## src/rtl/ex_muldiv_unit.sv

```systemverilog
// ex_muldiv_unit: iterative RV32M multiply/divide unit for the execute stage.
// A 32-step shift-add multiplier and a 32-step restoring divider share one
// 64-bit accumulator. Divide-by-zero and signed overflow skip the iterations.
//
// Handshake: start is a level request held by ID/EX until done. done is a
// one-cycle registered pulse that coincides with result/rdOut becoming valid.
// stall = start & ~done freezes the front of the pipeline until then, so a
// single start assertion is exactly one operation. flush kills whatever is
// in flight (or refuses a request in IDLE) and never produces done.
module ex_muldiv_unit (
    input  logic        clk,
    input  logic        rstN,
    input  logic        start,
    input  logic        flush,
    input  logic [2:0]  func3,
    input  logic [31:0] operand1,
    input  logic [31:0] operand2,
    input  logic [4:0]  rd,
    output logic        stall,
    output logic        busy,
    output logic        done,
    output logic [31:0] result,
    output logic [4:0]  rdOut,
    output logic [1:0]  dbg_state
);

    typedef enum logic [1:0] {
        S_IDLE = 2'd0,
        S_PREP = 2'd1,
        S_CALC = 2'd2,
        S_FIN  = 2'd3
    } state_t;

    localparam logic [2:0] F_MUL    = 3'b000;
    localparam logic [2:0] F_MULH   = 3'b001;
    localparam logic [2:0] F_MULHSU = 3'b010;
    localparam logic [2:0] F_MULHU  = 3'b011;
    localparam logic [2:0] F_DIV    = 3'b100;
    localparam logic [2:0] F_DIVU   = 3'b101;
    localparam logic [2:0] F_REM    = 3'b110;
    localparam logic [2:0] F_REMU   = 3'b111;

    state_t      state_q, state_d;
    logic [2:0]  func3_q, func3_d;
    logic [31:0] op1_q, op1_d;
    logic [31:0] op2_q, op2_d;
    logic [4:0]  rd_q, rd_d;
    logic [4:0]  cnt_q, cnt_d;
    // Multiply: {partial product high, multiplier shifting out low}.
    // Divide:   {remainder, dividend shifting out / quotient shifting in}.
    logic [63:0] acc_q, acc_d;
    // Multiplicand magnitude (multiply) or divisor magnitude (divide).
    logic [31:0] mag_q, mag_d;
    logic        neg_q, neg_d;
    logic        rem_neg_q, rem_neg_d;
    logic        done_q, done_d;
    logic [31:0] result_q, result_d;
    logic [4:0]  rdout_q, rdout_d;

    // Operand decode and magnitudes of the captured operands
    logic        is_div;
    logic        op1_signed;
    logic        op2_signed;
    logic [31:0] mag1;
    logic [31:0] mag2;

    always_comb begin
        is_div     = func3_q[2];
        op1_signed = (func3_q == F_MUL) || (func3_q == F_MULH) ||
                     (func3_q == F_MULHSU) || (func3_q == F_DIV) ||
                     (func3_q == F_REM);
        op2_signed = (func3_q == F_MUL) || (func3_q == F_MULH) ||
                     (func3_q == F_DIV) || (func3_q == F_REM);
        mag1 = (op1_signed && op1_q[31]) ? (~op1_q + 32'd1) : op1_q;
        mag2 = (op2_signed && op2_q[31]) ? (~op2_q + 32'd1) : op2_q;
    end

    // One iteration of shift-add multiply or restoring divide
    logic [32:0] mul_sum;
    logic [63:0] mul_next;
    logic [32:0] div_trial;
    logic [63:0] div_next;
    logic [63:0] calc_next;

    always_comb begin
        mul_sum  = {1'b0, acc_q[63:32]} + (acc_q[0] ? {1'b0, mag_q} : 33'd0);
        mul_next = {mul_sum, acc_q[31:1]};
        // Shifted remainder is {rem, next dividend bit}; a clear borrow
        // means the divisor fits and this quotient bit is 1.
        div_trial = {acc_q[63:32], acc_q[31]} - {1'b0, mag_q};
        if (div_trial[32]) begin
            div_next = {acc_q[62:32], acc_q[31], acc_q[30:0], 1'b0};
        end else begin
            div_next = {div_trial[31:0], acc_q[30:0], 1'b1};
        end
        calc_next = is_div ? div_next : mul_next;
    end

    // Sign correction and result selection applied to the final iteration
    logic [63:0] prod_fix;
    logic [31:0] quo_fix;
    logic [31:0] rem_fix;
    logic [31:0] fin_res;

    always_comb begin
        prod_fix = neg_q ? (~calc_next + 64'd1) : calc_next;
        quo_fix  = neg_q ? (~calc_next[31:0] + 32'd1) : calc_next[31:0];
        rem_fix  = rem_neg_q ? (~calc_next[63:32] + 32'd1) : calc_next[63:32];
        case (func3_q)
            F_MUL:                    fin_res = prod_fix[31:0];
            F_MULH, F_MULHSU, F_MULHU: fin_res = prod_fix[63:32];
            F_DIV, F_DIVU:            fin_res = quo_fix;
            default:                  fin_res = rem_fix;
        endcase
    end

    // Special cases detected directly from the live request in IDLE
    logic        in_div0;
    logic        in_ovf;
    logic [31:0] special_res;

    always_comb begin
        in_div0 = func3[2] && (operand2 == 32'd0);
        // DIV (100) and REM (110) are the signed divides
        in_ovf  = func3[2] && !func3[0] &&
                  (operand1 == 32'h8000_0000) && (operand2 == 32'hFFFF_FFFF);
        if (in_div0) begin
            special_res = func3[1] ? operand1 : 32'hFFFF_FFFF;
        end else begin
            special_res = func3[1] ? 32'd0 : 32'h8000_0000;
        end
    end

    // Next-state logic; flush overrides everything
    always_comb begin
        state_d   = state_q;
        func3_d   = func3_q;
        op1_d     = op1_q;
        op2_d     = op2_q;
        rd_d      = rd_q;
        cnt_d     = cnt_q;
        acc_d     = acc_q;
        mag_d     = mag_q;
        neg_d     = neg_q;
        rem_neg_d = rem_neg_q;
        done_d    = 1'b0;
        result_d  = result_q;
        rdout_d   = rdout_q;

        case (state_q)
            S_IDLE: begin
                if (start && !flush) begin
                    func3_d = func3;
                    op1_d   = operand1;
                    op2_d   = operand2;
                    rd_d    = rd;
                    if (in_div0 || in_ovf) begin
                        state_d  = S_FIN;
                        result_d = special_res;
                        rdout_d  = rd;
                        done_d   = 1'b1;
                    end else begin
                        state_d = S_PREP;
                    end
                end
            end
            S_PREP: begin
                mag_d     = is_div ? mag2 : mag1;
                acc_d     = {32'd0, is_div ? mag1 : mag2};
                neg_d     = (op1_signed & op1_q[31]) ^ (op2_signed & op2_q[31]);
                rem_neg_d = op1_signed & op1_q[31];
                cnt_d     = 5'd0;
                state_d   = S_CALC;
            end
            S_CALC: begin
                acc_d = calc_next;
                cnt_d = cnt_q + 5'd1;
                if (cnt_q == 5'd31) begin
                    state_d  = S_FIN;
                    result_d = fin_res;
                    rdout_d  = rd_q;
                    done_d   = 1'b1;
                end
            end
            default: begin
                state_d = S_IDLE;
            end
        endcase

        if (flush) begin
            state_d  = S_IDLE;
            done_d   = 1'b0;
            result_d = result_q;
            rdout_d  = rdout_q;
        end
    end

    // State and datapath registers
    always_ff @(posedge clk or negedge rstN) begin
        if (!rstN) begin
            state_q   <= S_IDLE;
            func3_q   <= 3'd0;
            op1_q     <= 32'd0;
            op2_q     <= 32'd0;
            rd_q      <= 5'd0;
            cnt_q     <= 5'd0;
            acc_q     <= 64'd0;
            mag_q     <= 32'd0;
            neg_q     <= 1'b0;
            rem_neg_q <= 1'b0;
            done_q    <= 1'b0;
            result_q  <= 32'd0;
            rdout_q   <= 5'd0;
        end else begin
            state_q   <= state_d;
            func3_q   <= func3_d;
            op1_q     <= op1_d;
            op2_q     <= op2_d;
            rd_q      <= rd_d;
            cnt_q     <= cnt_d;
            acc_q     <= acc_d;
            mag_q     <= mag_d;
            neg_q     <= neg_d;
            rem_neg_q <= rem_neg_d;
            done_q    <= done_d;
            result_q  <= result_d;
            rdout_q   <= rdout_d;
        end
    end

    // Output mapping
    always_comb begin
        stall     = start & ~done_q;
        busy      = (state_q != S_IDLE);
        done      = done_q;
        result    = result_q;
        rdOut     = rdout_q;
        dbg_state = state_q;
    end

endmodule

```

## config.mk

```make
export PLATFORM = ihp-sg13g2
export DESIGN_NAME = ex_muldiv_unit
export DESIGN_NICKNAME = d
export VERILOG_FILES = /design/src/rtl/ex_muldiv_unit.sv
export SDC_FILE = /design/constraint.sdc
export NUM_CORES = 1
export LEC_CHECK = 0
export BUFFER_PORTS_ARGS = -buffer_cell sg13g2_buf_2
export CAP_MARGIN = 25
export CORE_UTILIZATION = 60
export DETAILED_ROUTE_END_ITERATION = 6
export GPL_TIMING_DRIVEN = 0
export HOLD_SLACK_MARGIN = 0.15
export PLACE_DENSITY = 0.79
export SYNTH_ARGS = -nofsm -noshare
export SYNTH_HDL_FRONTEND = slang
export SYNTH_SLANG_ARGS = --single-unit
```

## constraint.sdc

```tcl
create_clock -name clk -period 4.55 [get_ports clk]
set_clock_uncertainty 0.05 [all_clocks]
set_input_delay 0.91 -clock clk [delete_from_list [all_inputs] [get_ports clk]]
set_output_delay 0.91 -clock clk [all_outputs]
set_load 0.1 [all_outputs]
```

==> results of run 1 <==
==> cell type report <==
| class | instances | area share |
|---|---|---|
| buffer | 385 | 0.0783 |
| clock buffer | 33 | 0.0322 |
| timing repair buffer | 373 | 0.0716 |
| inverter | 131 | 0.0170 |
| sequential | 215 | 0.244 |
| clock inverter | 1 | 0.000126 |
| multi-input combinational | 2348 | 0.557 |
==> synth_stat cells (all sizes together) <==
cell    count
a22oi      87
nand4      65
nand3      82
xor2       69
or2        39
xnor2     153
and2       59
buf       385
or3        22
a221oi     68
o21ai     361
dfrbpq    215
or4        21
nor2      252
inv       131
nor2b      61
nor3       84
a21o       42
nand2     338
nand3b     18
nand2b     70
mux2      121
a21oi     247
and4       16
and3       31
nor4       42
==> stage by stage <==
| stage | TNS [ns] | worst slack, ns | cells | hold slack, ns |
|---|---|---|---|---|
| floorplan | 0 | 1.37 | 3079 | 0.237 |
| global placement | 0 | 0.307 | 3196 | 0.221 |
| detailed placement | -87.58 | -1.59 | 3440 | 0.228 |
| CTS | -0.00434 | -0.00434 | 3475 | 0.236 |
| global route | 0 | 0.00837 | 3486 | 0.244 |
| finish | 0 | 0.126 | 3486 | 0.236 |
==> logic make-up (layout without fill, tap and decap cells) <==
kind of cell,count (synthesis),in the layout,share of synthesized area
AO/OA/AOI/OAI,805,805,0.207
XOR/XNOR,222,222,0.0835
buffers and inverters,516,923,0.106
flip-flops,215,215,0.273
multiplexers,121,121,0.0569
AND/OR/NAND/NOR,1200,1200,0.273
==> worst paths after layout <==
check	startpoint	endpoint	slack [ns]	cells past startpoint
max in group asynchronous	rstN	func3_q[0]$_DFFE_PN0P_	2.39	6
worst max register to register	func3_q[2]$_DFFE_PN0P_	mag_q[14]$_DFFE_PN0P_	0.13	29
worst max-delay path	func3_q[2]$_DFFE_PN0P_	mag_q[14]$_DFFE_PN0P_	0.13	29
min in group asynchronous	rstN	op1_q[31]$_DFFE_PN0P_	1.18	3
worst min-delay path	rdOut[2]$_DFFE_PN0P_	rdOut[2]$_DFFE_PN0P_	0.24	2
worst min register to register	rdOut[2]$_DFFE_PN0P_	rdOut[2]$_DFFE_PN0P_	0.24	2
==> registers in the layout (all words and copies together), names as in the netlist <==
signal,flops
acc_q,64
cnt_q,5
dbg_state,2
done,1
func3_q,3
mag_q,32
neg_q,1
op1_q,32
op2_q,32
rdOut,5
rd_q,5
rem_neg_q,1
result,32
==> power groups by stage <==
stage | combinational (W) | clock, W | sequential [W]
2_1_floorplan | 0.00540 | 0 | 0.00372
3_3_place_gp | 0.00748 | 0 | 0.00356
3_5_place_dp | 0.00797 | 0 | 0.00356
4_1_cts | 0.00806 | 0.00155 | 0.00354
5_1_grt | 0.00895 | 0.00163 | 0.00358
6_report | 0.00849 | 0.00157 | 0.00355
==> routing by layer <==
layer	wire (um)	global-route usage	vias to the layer above
Metal5	1410	0.00127	-
Metal4	23300	0.0619	169
Metal3	51700	0.280	2437
Metal2	51200	0.452	12200
Metal1	-	-	11500
==> timing repair <==
action / CTS / global route
setup buffers: 1 / 11
cloned: 0 / 0
hold buffers: 0 / 0
gates resized for setup: 38 / 33
endpoints found under the setup margin: 97 / 60
pin swaps: 1 / 11
==> tightest hold or removal path, stage by stage (launching register included) <==
cell	delay (ns)
dfrbpq_1	0.17
nand2_1	0.04
o21ai_1	0.04
==> results.sh, run 1 <==
export IMPL_synth_area_per_cell_um2=12.5
export IMPL_tap_cells=0
export IMPL_worst_path_buf_inv=27
export IMPL_timing_critical_path_mode_cell="buf_2"
export IMPL_finalWeightedCongestion=0.632
export IMPL_number_of_vias_in_the_routed_layout=26300
export IMPL_synth_seq_area_share=0.273
export IMPL_hold_class="reg -> reg"
export IMPL_regArea_um2=10500
export IMPL_clock_sinks=215
export IMPL_max_cap_violations=0
export IMPL_power_density_nw_per_um2=315
export IMPL_final_fill_count=3222
export IMPL_cts_root_buffer_cell="buf_8"
export IMPL_cts_bufs_inserted=32
export IMPL_detail_route_iter0_violations=3089
export IMPL_fin_area_um2=43200
export IMPL_power_sequential_fraction=0.261
export IMPL_worstMarginPinSlew_ns=0.594
export IMPL_synth_area_leader_cell="dfrbpq_1"
export IMPL_worstPathArrival_ns=4.53
export IMPL_h_tree_depth=2
export IMPL_fp_row_count=66
export IMPL_critical_path_class="reg -> reg"
export IMPL_global_route_wire_length_before_repair_mm=184
export IMPL_min_period_over_period=0.972
export IMPL_mappedNetlistNets=3155
export IMPL_crit_family="buffers and inverters"
export IMPL_place_port_buffers=117
export IMPL_overflow_left_after_global_routing=0
export IMPL_ir_drop_v=0.0140
export IMPL_ys_warn_count=1
export IMPL_total_switching_power_w=0.00621
export IMPL_p_leak_nw=1490
export IMPL_postPlaceCellArea_um2=41400
export IMPL_fmaxAchievable_ghz=0.226
export IMPL_power_frac_comb=0.624
export IMPL_grt_setup_unrepaired="no"
export IMPL_mostFrequentLayoutCells="buf_1, o21ai_1, nand2_1"
export IMPL_antenna_diode_count=0
export IMPL_cts_clk_slew_worst_paths_ns=0.03
export IMPL_start_util=0.612
export IMPL_critical_path_s_slowest_cell="o21ai_1"
export IMPL_power_report_internal_total_w=0.00740
export IMPL_antenna_left=0
export IMPL_avgViaCountPerCell=7.55
export IMPL_final_setup_viol_count=0
export IMPL_synth_top_cells_by_area="dfrbpq_1, o21ai_1, nand2_1"
export IMPL_synthesis_area_um2=38600
export IMPL_grt_antenna_before_repair=0
export IMPL_wirelength_mm=128
export IMPL_crit_path_max_incr_delay_ns=0.22
export IMPL_area_of_the_core_um2=63100
export IMPL_power_switching_fraction=0.456
export IMPL_worstSkewPairLatency_ns=0.33
export IMPL_status="finished clean"
export IMPL_crit_path_max_fanout=8
export IMPL_ios=118
export IMPL_place_hpwl_mm=107
export IMPL_multi_input_comb_area_um2=24000
export IMPL_track_usage=0.193
export IMPL_remaining_drc_errors=0
export IMPL_cp_required_ns=4.65
export IMPL_post_synth_inst_count=3079
export IMPL_clockPowerShare=0.115
export IMPL_die_width_um=289
export IMPL_setup_crit_start_kind="flop"
export IMPL_final_common_cell="buf_1"
export IMPL_crit_path_end_kind="flop"
export IMPL_clk_path_buf_depth=3
export IMPL_drv_fanout=0
export IMPL_design_die_area_um2=83300
export IMPL_syn_to_final_growth_pct=11.8
export IMPL_synth_distinct_cells=40
export IMPL_hold_violations=0
export IMPL_die_height_um=289
export IMPL_grt_max_degree=9
export IMPL_max_slew_margin_rel=0.763
export IMPL_net_total_in_the_final_layout=3562
export IMPL_first_global_vias=23900
export IMPL_report_power_total_w=0.0136
export IMPL_post_route_cells_drive_above_1_share=0.0998
export IMPL_maxSlewViolCount=0
export IMPL_period_minus_slack_ns=4.42
export IMPL_utilization=0.684
export IMPL_synth_top_cell_area_share=0.273
export IMPL_route_detailed_wl_per_inst_um=36.6
export IMPL_drt_pre_antenna_iters=7
export IMPL_synth_ff_latch_count=215
export IMPL_clock_tree_from_tritoncts="done"
Note: power is estimated with default switching activity, not from simulation.
==> run 2, diff against run 1 <==
--- a/config.mk
+++ b/config.mk
@@ -7,6 +7,7 @@
 export LEC_CHECK = 0
 export BUFFER_PORTS_ARGS = -buffer_cell sg13g2_buf_2
 export CAP_MARGIN = 25
+export CORE_MARGIN = 20
 export CORE_UTILIZATION = 60
 export DETAILED_ROUTE_END_ITERATION = 6
 export GPL_TIMING_DRIVEN = 0
==> constraint.sdc (replaced) <==
create_clock -name clk -period 4.5 [get_ports clk]
set_clock_uncertainty 0.05 [all_clocks]
set_input_delay 0.9 -clock clk [delete_from_list [all_inputs] [get_ports clk]]
set_output_delay 0.9 -clock clk [all_outputs]
set_load 0.1 [all_outputs]
==> run 2 against run 1 <==
Effect of this change:
- combinational power increased by 0.9%
- final cell count is essentially flat
- critical path depth fell by 1
- wire length down 0.92%
- largest cell class unchanged
==> results.sh, run 2 (synthesized netlist as in run 1, its figures left out) <==
export IMPL_regMostFlops="acc_q"
export IMPL_final_common_cell="buf_1"
export IMPL_max_slew_margin_rel=0.725
export IMPL_avgViaCountPerCell=7.46
export IMPL_die_width_um=294
export IMPL_h_tree_depth=2
export IMPL_number_of_standard_cells_in_the_layout_taps_in_and_fillers_out=3483
export IMPL_antenna_diode_count=0
export IMPL_design_die_area_um2=86200
export IMPL_fp_row_count=66
export IMPL_grtUsagemetal2=0.434
export IMPL_crit_cells=28
export IMPL_clock_sinks=215
export IMPL_wirelength_mm=126
export IMPL_power_density_nw_per_um2=319
export IMPL_first_global_vias=23800
export IMPL_place_detailed_instances=3440
export IMPL_critical_path_class="reg -> reg"
export IMPL_number_of_vias_in_the_routed_layout=26000
export IMPL_worst_path_buf_inv=26
export IMPL_hold_class="reg -> reg"
export IMPL_power_switching_fraction=0.457
export IMPL_grt_max_degree=9
export IMPL_ios=118
export IMPL_cts_bufs_inserted=32
export IMPL_worstSkewPairLatency_ns=0.33
export IMPL_place_port_buffers=117
export IMPL_cp_required_ns=4.64
export IMPL_crit_family="buffers and inverters"
export IMPL_postPlaceCellArea_um2=41400
export IMPL_mostFrequentLayoutCells="buf_1, o21ai_1, nand2_1"
export IMPL_die_height_um=294
export IMPL_p_leak_nw=1500
export IMPL_number_of_flip_flops_in_the_largest_register=64
export IMPL_period_minus_slack_ns=4.44
export IMPL_track_usage=0.187
export IMPL_hold_violations=0
export IMPL_use_metal3=0.272
export IMPL_timing_reg2reg_worst_path_depth=28
export IMPL_syn_to_final_growth_pct=11.7
export IMPL_clock_tree_from_tritoncts="done"
export IMPL_power_frac_comb=0.624
export IMPL_crit_path_end_kind="flop"
export IMPL_finalWeightedCongestion=0.629
export IMPL_cts_root_buffer_cell="buf_8"
export IMPL_remaining_drc_errors=0
export IMPL_detail_route_iter0_violations=2653
export IMPL_antenna_left=0
export IMPL_grt_antenna_before_repair=0
export IMPL_final_setup_viol_count=0
export IMPL_crit_path_max_fanout=8
export IMPL_cts_hold_buf=0
export IMPL_area_of_the_core_um2=63200
export IMPL_max_cap_violations=0
export IMPL_fin_area_um2=43100
export IMPL_worstMarginPinSlew_ns=0.689
export IMPL_timing_critical_path_mode_cell="buf_2"
export IMPL_power_sequential_fraction=0.261
export IMPL_setup_crit_start_kind="flop"
export IMPL_status="finished clean"
export IMPL_grt_busiest_layer="Metal2"
export IMPL_net_total_in_the_final_layout=3559
export IMPL_critical_path_s_slowest_cell="o21ai_1"
export IMPL_hold_path_depth=2
export IMPL_start_util=0.610
export IMPL_drv_fanout=0
export IMPL_min_period_over_period=0.988
export IMPL_overflow_left_after_global_routing=0
export IMPL_clockPowerShare=0.115
export IMPL_global_route_wire_length_before_repair_mm=182
export IMPL_worstPathArrival_ns=4.58
export IMPL_post_route_cells_drive_above_1_share=0.0976
export IMPL_crit_path_max_incr_delay_ns=0.20
export IMPL_maxSlewViolCount=0
export IMPL_timing_setup_tns_ns=0
export IMPL_power_report_internal_total_w=0.00746
export IMPL_cts_clk_slew_worst_paths_ns=0.03
export IMPL_route_detailed_wl_per_inst_um=36.3
export IMPL_fmaxAchievable_ghz=0.225
export IMPL_drt_pre_antenna_iters=5
export IMPL_gr_usage_metal4=0.0628
export IMPL_tap_cells=0
export IMPL_place_hpwl_mm=106
export IMPL_ir_drop_v=0.00635
export IMPL_clk_path_buf_depth=3
export IMPL_total_switching_power_w=0.00628
[run 2: cell count changes in the layout (fill, tap and decap cells not counted)]
cell and change:
a21oi_1 +2, a21oi_2 -2, buf_1 +3, buf_2 -5, buf_4 +1, buf_8 -2
nor3_1 +1, nor3_2 -1, nor4_1 -1, nor4_2 +1
[run 2: final cells by class]
cell class              count  area [um2]
plain buffers             384        3370
clock inverters             1        5.44
inverters                 131         733
repair buffers            371        3050
multi-input cells        2348       24000
clock buffers              33        1390
fillers                  3232       20100
flip-flops and latches    215       10500
[run 2: metrics by stage]
stage                     hold slack, ns  setup WS [ns]   util  total power [W]
after floorplan                    0.237           1.32      -          0.00921
after global placement             0.221          0.243  0.627           0.0112
after detailed placement           0.228          -1.47  0.655           0.0117
after CTS                          0.238        0.00606  0.679           0.0133
after global routing               0.252       -0.00345  0.682           0.0143
final                              0.239         0.0555  0.682           0.0137
[run 2: power by group through the flow]
stage | sequential [W] | combinational (W) | clock, W
5_1_grt | 0.00362 | 0.00904 | 0.00164
6_report | 0.00359 | 0.00857 | 0.00158
3_5_place_dp | 0.00360 | 0.00808 | 0
3_3_place_gp | 0.00360 | 0.00760 | 0
4_1_cts | 0.00358 | 0.00818 | 0.00157
2_1_floorplan | 0.00376 | 0.00546 | 0
[run 2: layer usage]
metal | wire, um | up-vias
Metal4 | 23400 | 111
Metal3 | 51400 | 2441
Metal1 | - | 11500
Metal5 | 1060 | -
Metal2 | 50500 | 11900
[run 2: path summary, 6_finish.rpt]
path,from,end,slack [ns]
min reg2reg,result[0]$_DFFE_PN0P_,result[0]$_DFFE_PN0P_,0.24
min in group asynchronous,rstN,func3_q[2]$_DFFE_PN0P_,1.16
max,func3_q[2]$_DFFE_PN0P_,mag_q[21]$_DFFE_PN0P_,0.06
min,result[0]$_DFFE_PN0P_,result[0]$_DFFE_PN0P_,0.24
max reg2reg,func3_q[2]$_DFFE_PN0P_,mag_q[21]$_DFFE_PN0P_,0.06
max in group asynchronous,rstN,op1_q[15]$_DFFE_PN0P_,2.59
[run 2: what timing repair did]
action                                  4_1_cts  5_1_grt
pin swaps                                     3       10
hold endpoints to repair                      0        0
endpoints found under the setup margin       99       58
resized for setup                            37       25
setup buffers                                 1        9
[run 2: worst reg2reg max path: cells and delay by family (launching register included)]
kind | cells | stage delay (ns)
DFF | 1 | 0.17
buffers and inverters | 26 | 3.76
AOI/OAI and AO/OA | 2 | 0.33
